<file path="src/rtl/spi_slave_pkg.sv">
// spi_slave_pkg: shared widths, egress state type and shift helper for the SPI slave
package spi_slave_pkg;
    localparam int SPI_BYTE_W = 8;
    localparam int BIT_CNT_W  = 3;
    typedef enum logic {IDLE, SHIFT} egress_state_e;
    function automatic logic [SPI_BYTE_W-1:0] shift_next(input logic [SPI_BYTE_W-1:0] b, input bit msb_first);
        return msb_first ? b << 1 : b >> 1;
    endfunction
endpackage

</file>
<file path="src/rtl/spi_sync_edge.sv">
// spi_sync_edge: multi-stage synchronizer for an asynchronous input with rise/fall pulses
module spi_sync_edge #(
    parameter int   SYNC_STAGES = 2,
    parameter logic RESET_VAL   = 1'b0
) (
    input  logic clk,
    input  logic rst,
    input  logic async_i,
    output logic sync_o,
    output logic rise_o,
    output logic fall_o
);
    logic [SYNC_STAGES-1:0] chain_q;
    logic                   prev_q;
    always_ff @(posedge clk) begin
        if (rst) begin
            chain_q <= {SYNC_STAGES{RESET_VAL}};
            prev_q  <= RESET_VAL;
        end else begin
            chain_q <= {chain_q[SYNC_STAGES-2:0], async_i};
            prev_q  <= chain_q[SYNC_STAGES-1];
        end
    end
    assign sync_o = chain_q[SYNC_STAGES-1];
    assign rise_o = sync_o & ~prev_q;
    assign fall_o = ~sync_o & prev_q;
endmodule

</file>
<file path="src/rtl/spi_slave_axis_egress_sync.sv">
// spi_slave_axis_egress_sync: AXIS byte stream shifted out on SPI MISO, oversampled in the clk domain
// Optional SPI_SLAVE_AXIS_EGRESS_OE_EN adds spi_miso_oe and holds the last MISO bit while deselected.
module spi_slave_axis_egress_sync
    import spi_slave_pkg::*;
#(
    parameter int               MSB_FIRST   = 1,
    parameter logic [7:0]       IDLE_BYTE   = 8'h00,
    parameter int               SYNC_STAGES = 2
) (
    input  logic       clk,
    input  logic       rst,
    input  logic       spi_clk,
    input  logic       spi_csn,
    output logic       spi_miso,
`ifdef SPI_SLAVE_AXIS_EGRESS_OE_EN
    output logic       spi_miso_oe,
`endif
    input  logic [7:0] s_axis_tdata,
    input  logic       s_axis_tvalid,
    output logic       s_axis_tready,
    output logic       byte_sent,
    output logic       err_underrun
);
    logic clk_s, clk_rise, clk_fall, csn_s, csn_rise, csn_fall, unused_sync;
    egress_state_e         state_q;
    logic [BIT_CNT_W-1:0]  bit_cnt_q;
    logic [SPI_BYTE_W-1:0] shreg_q, hold_q, src_d;
    logic                  miso_q, hold_valid_q, sent_q, err_q;
`ifdef SPI_SLAVE_AXIS_EGRESS_OE_EN
    logic                  oe_q;
    assign spi_miso_oe = oe_q;
`endif
    spi_sync_edge #(.SYNC_STAGES(SYNC_STAGES), .RESET_VAL(1'b0)) u_clk_sync (
        .clk(clk), .rst(rst), .async_i(spi_clk), .sync_o(clk_s), .rise_o(clk_rise), .fall_o(clk_fall)
    );
    spi_sync_edge #(.SYNC_STAGES(SYNC_STAGES), .RESET_VAL(1'b1)) u_csn_sync (
        .clk(clk), .rst(rst), .async_i(spi_csn), .sync_o(csn_s), .rise_o(csn_rise), .fall_o(csn_fall)
    );
    assign unused_sync   = clk_s ^ clk_fall;
    // bit 0 of each byte pulls from the hold register, falling back to IDLE_BYTE on underrun
    assign src_d         = (bit_cnt_q == '0) ? (hold_valid_q ? hold_q : IDLE_BYTE) : shreg_q;
    assign s_axis_tready = ~rst & ~hold_valid_q;
    assign spi_miso      = miso_q;
    assign byte_sent     = sent_q;
    assign err_underrun  = err_q;
    always_ff @(posedge clk) begin
        if (rst) begin
            state_q      <= IDLE;
            bit_cnt_q    <= '0;
            shreg_q      <= '0;
            hold_q       <= '0;
            hold_valid_q <= 1'b0;
            miso_q       <= 1'b0;
            sent_q       <= 1'b0;
            err_q        <= 1'b0;
`ifdef SPI_SLAVE_AXIS_EGRESS_OE_EN
            oe_q         <= 1'b0;
`endif
        end else begin
            sent_q <= 1'b0;
`ifdef SPI_SLAVE_AXIS_EGRESS_OE_EN
            oe_q   <= ~csn_s;
`endif
            if (s_axis_tvalid && s_axis_tready) begin
                hold_q       <= s_axis_tdata;
                hold_valid_q <= 1'b1;
            end
            if (state_q == IDLE) begin
                bit_cnt_q <= '0;
                err_q     <= 1'b0;
`ifndef SPI_SLAVE_AXIS_EGRESS_OE_EN
                miso_q    <= 1'b0;
`endif
                if (csn_fall) state_q <= SHIFT;
            end else if (csn_rise) begin
                state_q   <= IDLE;
                bit_cnt_q <= '0;
                err_q     <= 1'b0;
`ifndef SPI_SLAVE_AXIS_EGRESS_OE_EN
                miso_q    <= 1'b0;
`endif
            end else if (clk_rise) begin
                if (bit_cnt_q == '0) begin
                    if (hold_valid_q) hold_valid_q <= 1'b0;
                    else err_q <= 1'b1;
                end
                miso_q    <= (MSB_FIRST != 0) ? src_d[SPI_BYTE_W-1] : src_d[0];
                shreg_q   <= shift_next(src_d, MSB_FIRST != 0);
                bit_cnt_q <= bit_cnt_q + 1'b1;
                sent_q    <= &bit_cnt_q;
            end
        end
    end
endmodule

</file>
<file path="config.mk">
export PLATFORM = ihp-sg13g2
export DESIGN_NAME = spi_slave_axis_egress_sync
export DESIGN_NICKNAME = d
export VERILOG_FILES = /design/src/rtl/spi_slave_pkg.sv /design/src/rtl/spi_sync_edge.sv /design/src/rtl/spi_slave_axis_egress_sync.sv
export SDC_FILE = /design/constraint.sdc
export NUM_CORES = 1
export LEC_CHECK = 0
export BUFFER_PORTS_ARGS = -buffer_cell sg13g2_buf_2
export CELL_PAD_IN_SITES_DETAIL_PLACEMENT = 0
export CELL_PAD_IN_SITES_GLOBAL_PLACEMENT = 2
export CORE_ASPECT_RATIO = 0.75
export CORE_MARGIN = 35
export CORE_UTILIZATION = 36
export CTS_BUF_LIST = sg13g2_buf_8
export DETAILED_ROUTE_END_ITERATION = 10
export PLACE_DENSITY_LB_ADDON = 0.08
export SKIP_LAST_GASP = 1
export SLEW_MARGIN = 20
export SYNTH_ARGS = -nofsm -noshare
export SYNTH_HDL_FRONTEND = slang
export SYNTH_SLANG_ARGS = --single-unit
</file>
<file path="constraint.sdc">
create_clock -name clk -period 0.9 [get_ports clk]
set_input_delay 0.09 -clock clk [delete_from_list [all_inputs] [get_ports clk]]
set_output_delay 0.09 -clock clk [all_outputs]
set_load 0.1 [all_outputs]
</file>
# After elaboration in Yosys (flattened, before gate mapping)
# Cells that the tools add are included.
# word_totals
register_bits	29
latch_bits	0
ram_bits	0
rom_bits	0
out_inout_bits	4
word_cells	43
mem_count	0
# classes
n_addsub	1
n_mul	0
div	0
n_lt_le_gt_ge	0
n_eq_ne	0
shifts	0
mux	11
n_bitwise	12
n_reduce_logical	7
# ops
operator	count
8-bit two-way mux	2
1-bit two-way mux	9
3-bit AND reduction	3
1-bit inverter	8
1-bit bitwise AND	4
4-bit OR reduction	1
3-bit by 1-bit adder with 3-bit output (second input constant)	1
3-bit logical NOT	1
3-bit OR reduction	1
1-bit logical AND	1

# Logic depth before layout (Yosys ltp)
# Gate-level depths: netlist of the first run.
# depth
word_depth	9
ltp_mapped	6

# By module
# From an unflattened synthesis of the first run, not the netlist that was laid out.
# unflattened
cells_unflattened	126
hier_area_um2	2355.1
# by_module_without_submodules
module	instances	cells_each	area_each_um2
spi_slave_axis_egress_sync	1	108	1945.0
spi_sync_edge (u_clk_sync)	1	9	210.5
spi_sync_edge (u_csn_sync)	1	9	199.6

# Worst setup path before layout of the first run
# Ideal clock, no wire load.
# synth_path
kind	input-to-output
from	in rst
to	out s_axis_tready
arrival_time_ns	0.943
required_time_ns	0.810
setup_slack_ns	-0.133
stages	3
n_path_buf	2
cell_sequence	buf_2 > buf_1 > nor2_1
# synth_via
elab_chain_cells	2
# synth_rtl
element	line_no	source
start: declaration	spi_slave_axis_egress_sync.sv:11	input logic rst,
1-bit inverter	spi_slave_axis_egress_sync.sv:42	assign s_axis_tready = ~rst & ~hold_valid_q;
1-bit bitwise AND	spi_slave_axis_egress_sync.sv:42	
end: declaration	spi_slave_axis_egress_sync.sv:20	output logic s_axis_tready,
# No other way between the ends.

# Worst setup path after layout of the first run
# layout_path
from	reg bit_cnt_q[1]
to	reg miso_q, in the netlist spi_miso
# layout_via
elab_chain_cells	2
# layout_rtl
element	line_no	source
start: declaration	spi_slave_axis_egress_sync.sv:26	logic [BIT_CNT_W-1:0] bit_cnt_q;
start signal: assignment	spi_slave_axis_egress_sync.sv:89	bit_cnt_q <= bit_cnt_q + 1'b1;
3-bit logical NOT	spi_slave_axis_egress_sync.sv:41	assign src_d = (bit_cnt_q == '0) ? (hold_valid_q ? hold_q : IDLE_BYTE) : shreg_q;
8-bit two-way mux	spi_slave_axis_egress_sync.sv:41	
end signal: assignment	spi_slave_axis_egress_sync.sv:87	miso_q <= (MSB_FIRST != 0) ? src_d[SPI_BYTE_W-1] : src_d[0];
end: declaration	spi_slave_axis_egress_sync.sv:28	logic miso_q, hold_valid_q, sent_q, err_q;
# No other way between the ends.
# A chain may end at the register's enable or synchronous reset.

==> impl_results.md, run 1 <==
- Capturing point of the worst reg2reg path: spi_miso
- Period utilization: 0.949
- Max-capacitance violation count: 0
- Min-Delay Path Class: in2reg
- Leak: 197 nW
- Non-filler instance count after layout: 188
- Maximum fanout encountered on the critical timing path: 8
- Worst hold endpoint: u_clk_sync.chain_q[0]
- Slew of the pin with the lowest slew margin: 0.271 ns
- Count of warnings emitted by yosys: 1
- Worst slew margin relative to its limit: 0.892
- Clock Skew: 0.00339 ns
- Initial core utilization: 0.385
- # hold bufs at CTS: 0
- Final setup viols: 0
- Count of different cell masters after synthesis: 24
- Max Slew Vio Count: 0
- Number of placement rows: 17
- Antenna viol nets, final: 0
- Final hold violation count: 0
- Antenna violations before repair: 0
- Setup CP Type: reg2reg
- Post-route DRC: 0
- Setup TNS after final layout: 0 ns
- Worst skew pair latency: 0.17 ns
- Violation count after the first detailed-route iteration: 28
- Routed len/inst: 20.6 um
- Vert. Die Dim: 138 um
- Outcome: completed
- Via count of the first global-routing pass: 1,026
- Final critical-path setup slack: 0.0459 ns
- Number of cell instances on the worst register-to-register path: 4
- Source of the worst register-to-register timing path: bit_cnt_q[1]
- Metal3 track demand over resource: 0.0509
- Most frequently used cell type in the post-synthesis netlist: dfrbpq_1
- CTS tree: built
- Clock Path Buffers: 2
- GR Util Metal4: 0
- Max VDD drop: 0.00441 V
- Power density cells: 1030 nW/um^2
- Clock root buffer: buf_8
- Clk slew on worst S/H paths: 0.02 ns
- Crit path launch: bit_cnt_q[1]
- Final critical delay including setup and external delays: 0.854 ns
- Post-Syn Area: 2240 sq um
- Max-fanout violation count: 0
- Peak clock frequency supported by timing: 1170 MHz
- Layout Nets: 200
- Number of iterations in the first detailed-routing pass: 3
- Count of clock tree sinks: 29
- Min-Delay Startpoint: spi_clk
- Signed area change from the synthesized netlist to the final layout: 30.3%
- Routability congestion estimate: 0.481
- Number of vias per cell after detailed routing: 4.93
- Endpoint arrival time on the critical path: 0.90 ns
- Core Area: 5830 sq um
- First-pass GRT wire length: 6250 um
- Flip-flop and latch count after synthesis: 29
- Post-synthesis cell count: 120
- Well Taps: 0
- RSZ-0062 raised after global routing: true
- End-of-flow core utilization: 0.502
- Die area: 22,300 sq um
- Sequential fraction of the synthesis area: 0.633
- HPWL after detailed placement: 2990 um
- DRT Wirelength: 3870 um
- Share of the synthesized area in the top cell type: 0.633
- DIE WIDTH: 161 um
- Leading cell types by count after synthesis: 29 x dfrbpq_1, 19 x nand2_1, 16 x a21oi_1
- Port Buf Inserts: 16
- Overall Global Routing Usage: 0.0263
- Placed Instances: 172
- Number of diodes: 0
- Mean instance size in the synthesized netlist: 18.7 sq um
- H-tree levels: 3
- Number of buffers created by CTS: 9
- Metal2 track demand over resource: 0.0544
- Worst setup slack after placement: 0.0126 ns
- Critical Path RT: 0.95 ns
- Share of layout cells above drive strength 1: 0.181
- Biggest area contributors in the synthesized netlist: dfrbpq_1 63%, a21oi_1 6.5%, nand2_1 6.1%
- Number of cells traversed by the worst hold path: 2
- Count of vias placed by the detailed router: 926
- Layout Cell Area excl Fill: 2920 sq um
- Element type at the critical path end: flip-flop
- Worst R2R Setup Slack: 0.05 ns
- Total gr overflow: 0
- Startpoint Class: flip-flop
- Layer carrying the most global-route usage: Metal2
- Flip-flop cell with the highest count after synthesis: dfrbpq_1
- Dpl cell area: 2650 sq um
- Pin count of the biggest net entering global routing: 9
- Dominant cell type by area after synthesis: dfrbpq_1
- Io pins: 17
-- through the flow --
| step | power [mW] | hold WS (ns) |
|---|---|---|
| 4_1_cts | 3.05 | 0.0631 |
| 5_1_grt | 3.13 | 0.0646 |
| 3_5_place_dp | 1.93 | 0.244 |
| 3_3_place_gp | 1.93 | 0.245 |
| 6_report | 3.03 | 0.0740 |
| 2_1_floorplan | 1.88 | 0.180 |
-- layout by cell type (no fill, tap or decap) --
cell      synthesis  final
or2_1             3      3
a221oi_1          1      1
buf_1             2     13
a22oi_1           6      6
a21oi_1          16     16
nor2_1            7      6
buf_8             1     11
o21ai_1           8      8
nand2_1          19     19
or3_1             1      1
nand2b_1          2      2
inv_1             4      7
xnor2_1           2      2
nor2b_2           1      1
and3_1            1      1
xor2_1            1      1
nor3_1            3      3
buf_2             2     19
nand3_1           4      4
dfrbpq_1         29     28
dfrbpq_2          0      1
tiehi             1     29
nor2b_1           4      4
nor2_2            1      2
-- worst max path at each step --
stage                     slack, ns    endpoint  cells after the start
final                          0.05    spi_miso                      4
after global routing          -0.03  shreg_q[1]                      5
after CTS                     0.005    spi_miso                      4
after detailed placement       0.01    spi_miso                      4
after global placement         0.02    spi_miso                      4
after floorplan                0.04    spi_miso                      5
-- flip-flops by register name, summed over array words and instances, names as in the netlist --
| signal | flops |
|---|---|
| state_q | 1 |
| err_underrun | 1 |
| byte_sent | 1 |
| u_clk_sync.chain_q | 2 |
| spi_miso | 1 |
| bit_cnt_q | 3 |
| u_csn_sync.chain_q | 2 |
| hold_q | 8 |
| u_csn_sync.prev_q | 1 |
| shreg_q | 7 |
| hold_valid_q | 1 |
| u_clk_sync.prev_q | 1 |
-- layout make-up --
type                    instances  area, sq um
fillers                       341         2900
multi-input cells              80          728
repair buffers                 34          314
flip-flops and latches         29         1420
clock buffers                   9          212
clock inverters                 3         16.3
inverters                       4         21.8
tie cells                      29          210
-- report_power, final --
part	switching [mW]	internal, mW
logic	0.0785	0.0514
clock network	0.361	0.740
registers	0.0146	1.78
-- metal layers --
metal   vias to the layer above  wire, um  share of wire
Metal1                      535         -              -
Metal2                      389      1830           0.47
Metal3                        2      2030           0.52
Metal4                        0        10         0.0026
Metal5                        -         0              0
-- what timing repair did --
item	4_1_cts	5_1_grt
gates resized for setup	0	5
hold endpoints to repair	0	0
setup endpoints to repair	0	9
setup buffers	0	4
-- critical path, cell delays in order, from the launching register on --
cell and delay (ns):
dfrbpq_2 0.18, or3_1 0.18, buf_2 0.13, a221oi_1 0.17
nor3_1 0.07
-- cell families after synthesis --
| family | Yosys count | synth area share |
|---|---|---|
| AOI/OAI and AO/OA | 31 | 0.132 |
| xor gates and xnor gates | 3 | 0.0194 |
| buffers and inverters | 10 | 0.0412 |
| DFF | 29 | 0.633 |
| other | 1 | 0.00323 |
| and+or+nand+nor | 46 | 0.171 |
No activity file was read; power rests on OpenSTA's default activity.
==> run 2, diff against run 1 <==
--- a/config.mk
+++ b/config.mk
@@ -7,10 +7,10 @@
 export LEC_CHECK = 0
 export BUFFER_PORTS_ARGS = -buffer_cell sg13g2_buf_2
 export CELL_PAD_IN_SITES_DETAIL_PLACEMENT = 0
-export CELL_PAD_IN_SITES_GLOBAL_PLACEMENT = 2
+export CELL_PAD_IN_SITES_GLOBAL_PLACEMENT = 1
 export CORE_ASPECT_RATIO = 0.75
 export CORE_MARGIN = 35
-export CORE_UTILIZATION = 36
+export CORE_UTILIZATION = 42
 export CTS_BUF_LIST = sg13g2_buf_8
 export DETAILED_ROUTE_END_ITERATION = 10
 export PLACE_DENSITY_LB_ADDON = 0.08
==> run 2 against run 1 <==
Effect of this change: non-clock buffer count decreased by 5; highest routed layer unchanged; wire length decreased by 3.7%; power about the same; maximum frequency increased by 1.0%; critical path depth increased by 1; die area decreased by 7.7%; clock skew decreased by 0.0023 ns; largest power group unchanged; largest cell class unchanged; count of clock-buffer cells in the layout unchanged; core utilization increased by 6.5 points; register-to-register slack about the same.
==> impl_results.md, run 2 (synthesized netlist as in run 1, its figures left out) <==
- Max-capacitance violation count: 0 (unchanged)
- Worst R2R Setup Slack: 0.05 ns (about the same)
- Max-fanout violation count: 0 (unchanged)
- Clk slew on worst S/H paths: 0.02 ns (about the same)
- Min-Delay Path Class: in2reg
- Largest register by flop count: hold_q
- Worst setup slack after placement: 0.0229 ns (+0.0103 ns)
- Number of diodes: 0 (unchanged)
- Critical Path RT: 0.94 ns (about the same)
- Placed Instances: 171 (-0.58%)
- Leading cell types in the layout, fill and taps excluded: 29 x dfrbpq_1, 29 x tiehi, 19 x nand2_1, 19 x buf_2, 16 x a21oi_1
- Non-filler instance count after layout: 183 (-2.7%)
- Dpl cell area: 2640 sq um (-0.14%)
- Well Taps: 0 (unchanged)
- Post-route DRC: 0 (unchanged)
- Via count of the first global-routing pass: 993 (-3.2%)
- Routability congestion estimate: 0.492 (+2.2%)
- Source of the worst register-to-register timing path: u_clk_sync.chain_q[1]
- Count of vias placed by the detailed router: 899 (-2.9%)
- Io pins: 17 (unchanged)
- Element type at the critical path end: flip-flop
- Vert. Die Dim: 133 um (-3.7%)
- Largest register FFs: 8 (unchanged)
- Peak clock frequency supported by timing: 1180 MHz (+1.0%)
- DRT Wirelength: 3720 um (-3.7%)
- Number of iterations in the first detailed-routing pass: 2 (-1)
- H-tree levels: 3 (unchanged)
- First-pass GRT wire length: 5980 um (-4.4%)
- Endpoint arrival time on the critical path: 0.89 ns (about the same)
- Largest regs: hold_q: 8 flops, shreg_q: 7 flops, bit_cnt_q: 3 flops
- Layout Nets: 195 (-2.5%)
- Power density cells: 1050 nW/um^2 (+1.7%)
- Register area: 1420 sq um (-0.13%)
- Layout Cell Area excl Fill: 2880 sq um (-1.6%)
- Crit path launch: u_clk_sync.chain_q[1]
- Setup CP Type: reg2reg
- RSZ-0062 raised after global routing: true
- Signed area change from the synthesized netlist to the final layout: 28.2%
- Wire length on Metal4: 7 um (-30%)
- Resized cells post-CTS: 0 (unchanged)
- Worst skew pair latency: 0.17 ns (about the same)
- Filler instances: 287 (-16%)
- Antenna violations before repair: 0 (unchanged)
- HPWL after detailed placement: 2890 um (-3.2%)
- Post CTS Setup Buffer Count: 0 (unchanged)
- Clock root buffer: buf_8
- Metal2 routed wirelength after detailed routing: 1880 um (+2.6%)
- Final critical-path setup slack: 0.0547 ns (+0.00886 ns)
- Leak: 151 nW (-24%)
- DR WL Metal3: 1840 um (-9.4%)
- Total gr overflow: 0 (unchanged)
- Pin count of the biggest net entering global routing: 9 (unchanged)
- Clock Skew: 0.00113 ns (-0.00226 ns)
- Maximum fanout encountered on the critical timing path: 4 (-4)
- Slew of the pin with the lowest slew margin: 0.217 ns (-0.0541 ns)
- Critical-path top delay cell: dfrbpq_1
- Max VDD drop: 0.00861 V (+95%)
- Die area: 20,600 sq um (-7.7%)
- Initial core utilization: 0.442 (+0.0568)
- Period utilization: 0.939 (-0.00985)
- Outcome: completed
- Number of cell instances on the worst register-to-register path: 5 (+1)
- DIE WIDTH: 154 um (-4.2%)
- Antenna viol nets, final: 0 (unchanged)
- Share of layout cells above drive strength 1: 0.186 (+0.00494)
- Clock Path Buffers: 2 (unchanged)
- Overall Global Routing Usage: 0.0274 (+0.00108)
- Core Area: 5080 sq um (-13%)
- Number of placement rows: 16 (-1)
- Port Buf Inserts: 16 (unchanged)
- Count of clock tree sinks: 29 (unchanged)
- CTS tree: built
- Min-Delay Startpoint: spi_clk
- Violation count after the first detailed-route iteration: 27 (-3.6%)
- # hold bufs at CTS: 0 (unchanged)
- Final setup viols: 0 (unchanged)
- Stage delay of the slowest cell on the critical path: 0.19 ns (about the same)
- Multi-input gate area: 728 sq um (unchanged)
- Number of buffers created by CTS: 9 (unchanged)
- Capturing instance or port of the critical path: shreg_q[2]
- Startpoint Class: flip-flop
- Ordered list of cells on the worst path: nor2b_2 > and3_2 > buf_2 > o21ai_1 > a21oi_1
- Final critical delay including setup and external delays: 0.845 ns (-0.00886 ns)
- Capturing point of the worst reg2reg path: shreg_q[2]
- Routed len/inst: 20.3 um (-1.1%)
- Max Slew Vio Count: 0 (unchanged)
- Number of vias per cell after detailed routing: 4.91 (-0.26%)
- Worst slew margin relative to its limit: 0.913 (+0.0216)
- Final hold violation count: 0 (unchanged)
==> run 2: cell count changes in the layout (fill, tap and decap cells not counted), sizes merged <==
cell	before	now
buf	43	38
==> run 2: where the power goes <==
part | switching [mW] | internal, mW
registers | 0.0159 | 1.78
clock network | 0.370 | 0.741
logic | 0.0746 | 0.0463
total | 0.461 | 2.57
==> run 2: stage by stage <==
step	total power, mW	TNS [ns]	utilization	hold WS, ns
6_report	3.03	0	0.566	0.0790
5_1_grt	3.13	-0.00453	0.566	0.0657
4_1_cts	3.05	0	0.565	0.0706
3_5_place_dp	1.93	0	0.520	0.250
3_3_place_gp	1.93	0	0.520	0.244
2_1_floorplan	1.88	0	-	0.180
==> run 2: layout make-up <==
class | count | share of cell area
timing repair buffer | 29 | 0.0933
clock buffer | 9 | 0.0738
multi-input combinational | 80 | 0.253
tie | 29 | 0.0731
sequential | 29 | 0.494
clock inverter | 3 | 0.00567
inverter | 4 | 0.00757
==> run 2: worst max-delay path, delay by kind of cell, from the launching register on <==
family          cells  cell delay [ns]
compound gates      2             0.14
flops               1             0.19
buf+inv             1             0.10
simple gates        2             0.29
==> run 2: worst min-delay path by stage <==
stage,endpoint,slack [ns],cells after the start
2_1_floorplan,u_clk_sync.chain_q[0],0.18,1
6_report,u_clk_sync.chain_q[0],0.08,2
4_1_cts,u_clk_sync.chain_q[0],0.07,2
3_5_place_dp,u_clk_sync.chain_q[0],0.25,2
3_3_place_gp,u_clk_sync.chain_q[0],0.24,2
5_1_grt,u_clk_sync.chain_q[0],0.07,2
==> run 2: layer usage <==
| layer | vias up | track usage | part of all wire |
|---|---|---|---|
| Metal5 | - | 0 | 0 |
| Metal4 | 0 | 0 | 0.0019 |
| Metal3 | 4 | 0.0492 | 0.49 |
| Metal2 | 372 | 0.0614 | 0.50 |
| Metal1 | 523 | - | - |
==> run 3, diff against run 2 <==
--- a/config.mk
+++ b/config.mk
@@ -5,13 +5,12 @@
 export SDC_FILE = /design/constraint.sdc
 export NUM_CORES = 1
 export LEC_CHECK = 0
+export ABC_CLOCK_PERIOD_IN_PS = 970
 export BUFFER_PORTS_ARGS = -buffer_cell sg13g2_buf_2
 export CELL_PAD_IN_SITES_DETAIL_PLACEMENT = 0
 export CELL_PAD_IN_SITES_GLOBAL_PLACEMENT = 1
-export CORE_ASPECT_RATIO = 0.75
 export CORE_MARGIN = 35
-export CORE_UTILIZATION = 42
-export CTS_BUF_LIST = sg13g2_buf_8
+export CORE_UTILIZATION = 45
 export DETAILED_ROUTE_END_ITERATION = 10
 export PLACE_DENSITY_LB_ADDON = 0.08
 export SKIP_LAST_GASP = 1
==> constraint.sdc (replaced) <==
create_clock -name clk -period 0.97 [get_ports clk]
set_input_delay 0.097 -clock clk [delete_from_list [all_inputs] [get_ports clk]]
set_output_delay 0.097 -clock clk [all_outputs]
set_load 0.1 [all_outputs]
==> run 3 against run 2 <==
Effect of this change: wire length down 1.6%; worst setup slack better by 0.024 ns; combinational power down 11%; die area down 3.9%; global-route usage about the same; clock skew up 0.0010 ns; core utilization up 3.7 points; cell area down 5.0%; register-to-register slack better by 0.02 ns; non-clock buffer count down 5; critical path depth unchanged; clock power down 44%; largest cell class unchanged; highest routed layer unchanged.
==> impl_results.md, run 3 (synthesized netlist as in run 1, its figures left out) <==
- Number of iterations in the first detailed-routing pass: 4 (+2)
- Final hold violation count: 0 (unchanged)
- Vert. Die Dim: 141 um (+5.5%)
- Leak: 121 nW (-20%)
- Critical-path top delay cell: dfrbpq_1
- Count of vias placed by the detailed router: 920 (+2.3%)
- Hold WS: 0.0344 ns (-0.0445 ns)
- Filler instances: 252 (-12%)
- HPWL after detailed placement: 2860 um (-0.94%)
- Number of cell instances on the worst register-to-register path: 5 (unchanged)
- Number of vias per cell after detailed routing: 5.17 (+5.2%)
- Overall Global Routing Usage: 0.0270 (-0.000364)
- Final critical delay including setup and external delays: 0.891 ns (+0.0458 ns)
- Port Buf Inserts: 16 (unchanged)
- Period utilization: 0.919 (-0.0206)
- Signed area change from the synthesized netlist to the final layout: 21.8%
- Resized cells post-CTS: 0 (unchanged)
- Max-capacitance violation count: 0 (unchanged)
- Routability congestion estimate: 0.474 (-3.7%)
- Maximum fanout encountered on the critical timing path: 6 (+2)
- Clock root buffer: buf_4
- DR WL Metal3: 1790 um (-2.5%)
- Non-filler instance count after layout: 178 (-2.7%)
- Final Total Pwr: 2.39 mW (-21%)
- Max-fanout violation count: 0 (unchanged)
- DRT Wirelength: 3660 um (-1.6%)
- Power density cells: 873 nW/um^2 (-17%)
- Total gr overflow: 0 (unchanged)
- Part of the power in registers: 0.696 (+0.103)
- Layout Nets: 190 (-2.6%)
- Worst skew pair latency: 0.21 ns (+0.04 ns)
- Element type at the critical path end: flip-flop
- End-of-flow core utilization: 0.603 (+0.0366)
- Number of cells traversed by the worst hold path: 2 (unchanged)
- Pin count of the biggest net entering global routing: 9 (unchanged)
- Switching share of power: 0.148 (-0.00379)
- Number of diodes: 0 (unchanged)
- Dpl cell area: 2590 sq um (-2.1%)
- Count of clock tree sinks: 29 (unchanged)
- Ordered list of cells on the worst path: or3_1 > nor2_2 > buf_2 > a22oi_1 > a21oi_1
- Number of placement rows: 17 (+1)
- Min-Delay Path Class: in2reg
- Final critical-path setup slack: 0.0790 ns (+0.0242 ns)
- Final setup viols: 0 (unchanged)
- Violation count after the first detailed-route iteration: 35 (+30%)
- Max Slew Vio Count: 0 (unchanged)
- Critical Path RT: 1.06 ns (+0.12 ns)
- Routed len/inst: 20.6 um (+1.2%)
- Antenna viol nets, final: 0 (unchanged)
- DIE WIDTH: 141 um (-8.9%)
- Startpoint Class: flip-flop
- Die area: 19,800 sq um (-3.9%)
- Well Taps: 0 (unchanged)
- Metal2 routed wirelength after detailed routing: 1840 um (-1.8%)
- First-pass GRT wire length: 5810 um (-2.8%)
- Clock Skew: 0.00214 ns (+0.00101 ns)
- Endpoint arrival time on the critical path: 0.98 ns (+0.09 ns)
- Share of layout cells above drive strength 1: 0.169 (-0.0173)
- Setup TNS after final layout: 0 ns (unchanged)
- Number of buffers created by CTS: 9 (unchanged)
- Clk pwr share: 0.259 (-0.108)
- Initial core utilization: 0.495 (+0.0532)
- Worst slew margin relative to its limit: 0.872 (-0.0411)
- Combinational fraction of design power: 0.045 (+0.005)
- Setup CP Type: reg2reg
- Slew of the pin with the lowest slew margin: 0.320 ns (+0.103 ns)
- Core Area: 4530 sq um (-11%)
- Largest regs: hold_q: 8 flops, shreg_q: 7 flops, bit_cnt_q: 3 flops
- Net Sw Power: 0.354 mW (-23%)
- Largest register by flop count: hold_q
- Antenna violations before repair: 0 (unchanged)
- CTS tree: built
- Io pins: 17 (unchanged)
- RSZ-0062 raised after global routing: false
- Layout Cell Area excl Fill: 2730 sq um (-5.0%)
- Outcome: completed
- Worst setup slack after placement: 0.0889 ns (+0.0661 ns)
- Post CTS Setup Buffer Count: 0 (unchanged)
- Leading cell types in the layout, fill and taps excluded: 29 x dfrbpq_1, 29 x tiehi, 19 x nand2_1, 18 x buf_2, 16 x a21oi_1
- H-tree levels: 3 (unchanged)
- Clk slew on worst S/H paths: 0.04 ns (+0.02 ns)
- # hold bufs at CTS: 0 (unchanged)
- Post-route DRC: 0 (unchanged)
- Stage delay of the slowest cell on the critical path: 0.20 ns (about the same)
- Largest register FFs: 8 (unchanged)
- Peak clock frequency supported by timing: 1120 MHz (-5.1%)
- Placed Instances: 166 (-2.9%)
- Wire length on Metal4: 29 um (+310%)
- Via count of the first global-routing pass: 974 (-1.9%)
- Clock Path Buffers: 2 (unchanged)
- Internal cell power: 2.03 mW (-21%)
- Max VDD drop: 0.00483 V (-44%)
## run 3: cell types whose count changed in the layout (fill, tap and decap cells not counted), sizes merged
cell / before / now
buf: 38 / 33
## run 3: power groups by stage
stage,Combinational [mW],Clock (mW),Sequential [mW]
2_1_floorplan,0.0715,0,1.67
3_3_place_gp,0.104,0,1.68
3_5_place_dp,0.107,0,1.68
4_1_cts,0.107,0.642,1.66
5_1_grt,0.122,0.685,1.66
6_report,0.108,0.618,1.66
## run 3: path summary, 6_finish.rpt
kind,start,end,slack (ns)
setup / recovery,bit_cnt_q[0],shreg_q[3],0.08
hold / removal,spi_clk,u_clk_sync.chain_q[0],0.03
setup reg to reg,bit_cnt_q[0],shreg_q[3],0.08
hold reg to reg,u_clk_sync.chain_q[0],u_clk_sync.chain_q[1],0.26
## run 3: cell type report
class                           count  area [sq um]  share of cell area
Inverter                            4          21.8             0.00796
Timing Repair Buffer               24           207              0.0756
Sequential cell                    29          1420               0.520
Clock buffer                        9           131              0.0478
Multi-Input combinational cell     80           728               0.266
Clock inverter                      3          16.3             0.00597
Tie cell                           29           210              0.0770
## run 3: metal layers
layer | track usage | share of wire
Metal3 | 0.0475 | 0.49
Metal4 | 0 | 0.0079
Metal2 | 0.0619 | 0.50
Metal5 | 0 | 0
## run 3: critical path, delay by kind of cell (launching register included)
kind	cells	cell delay (ns)
AOI/OAI and AO/OA	2	0.16
buffers and inverters	1	0.13
and+or+nand+nor	2	0.28
DFF	1	0.20
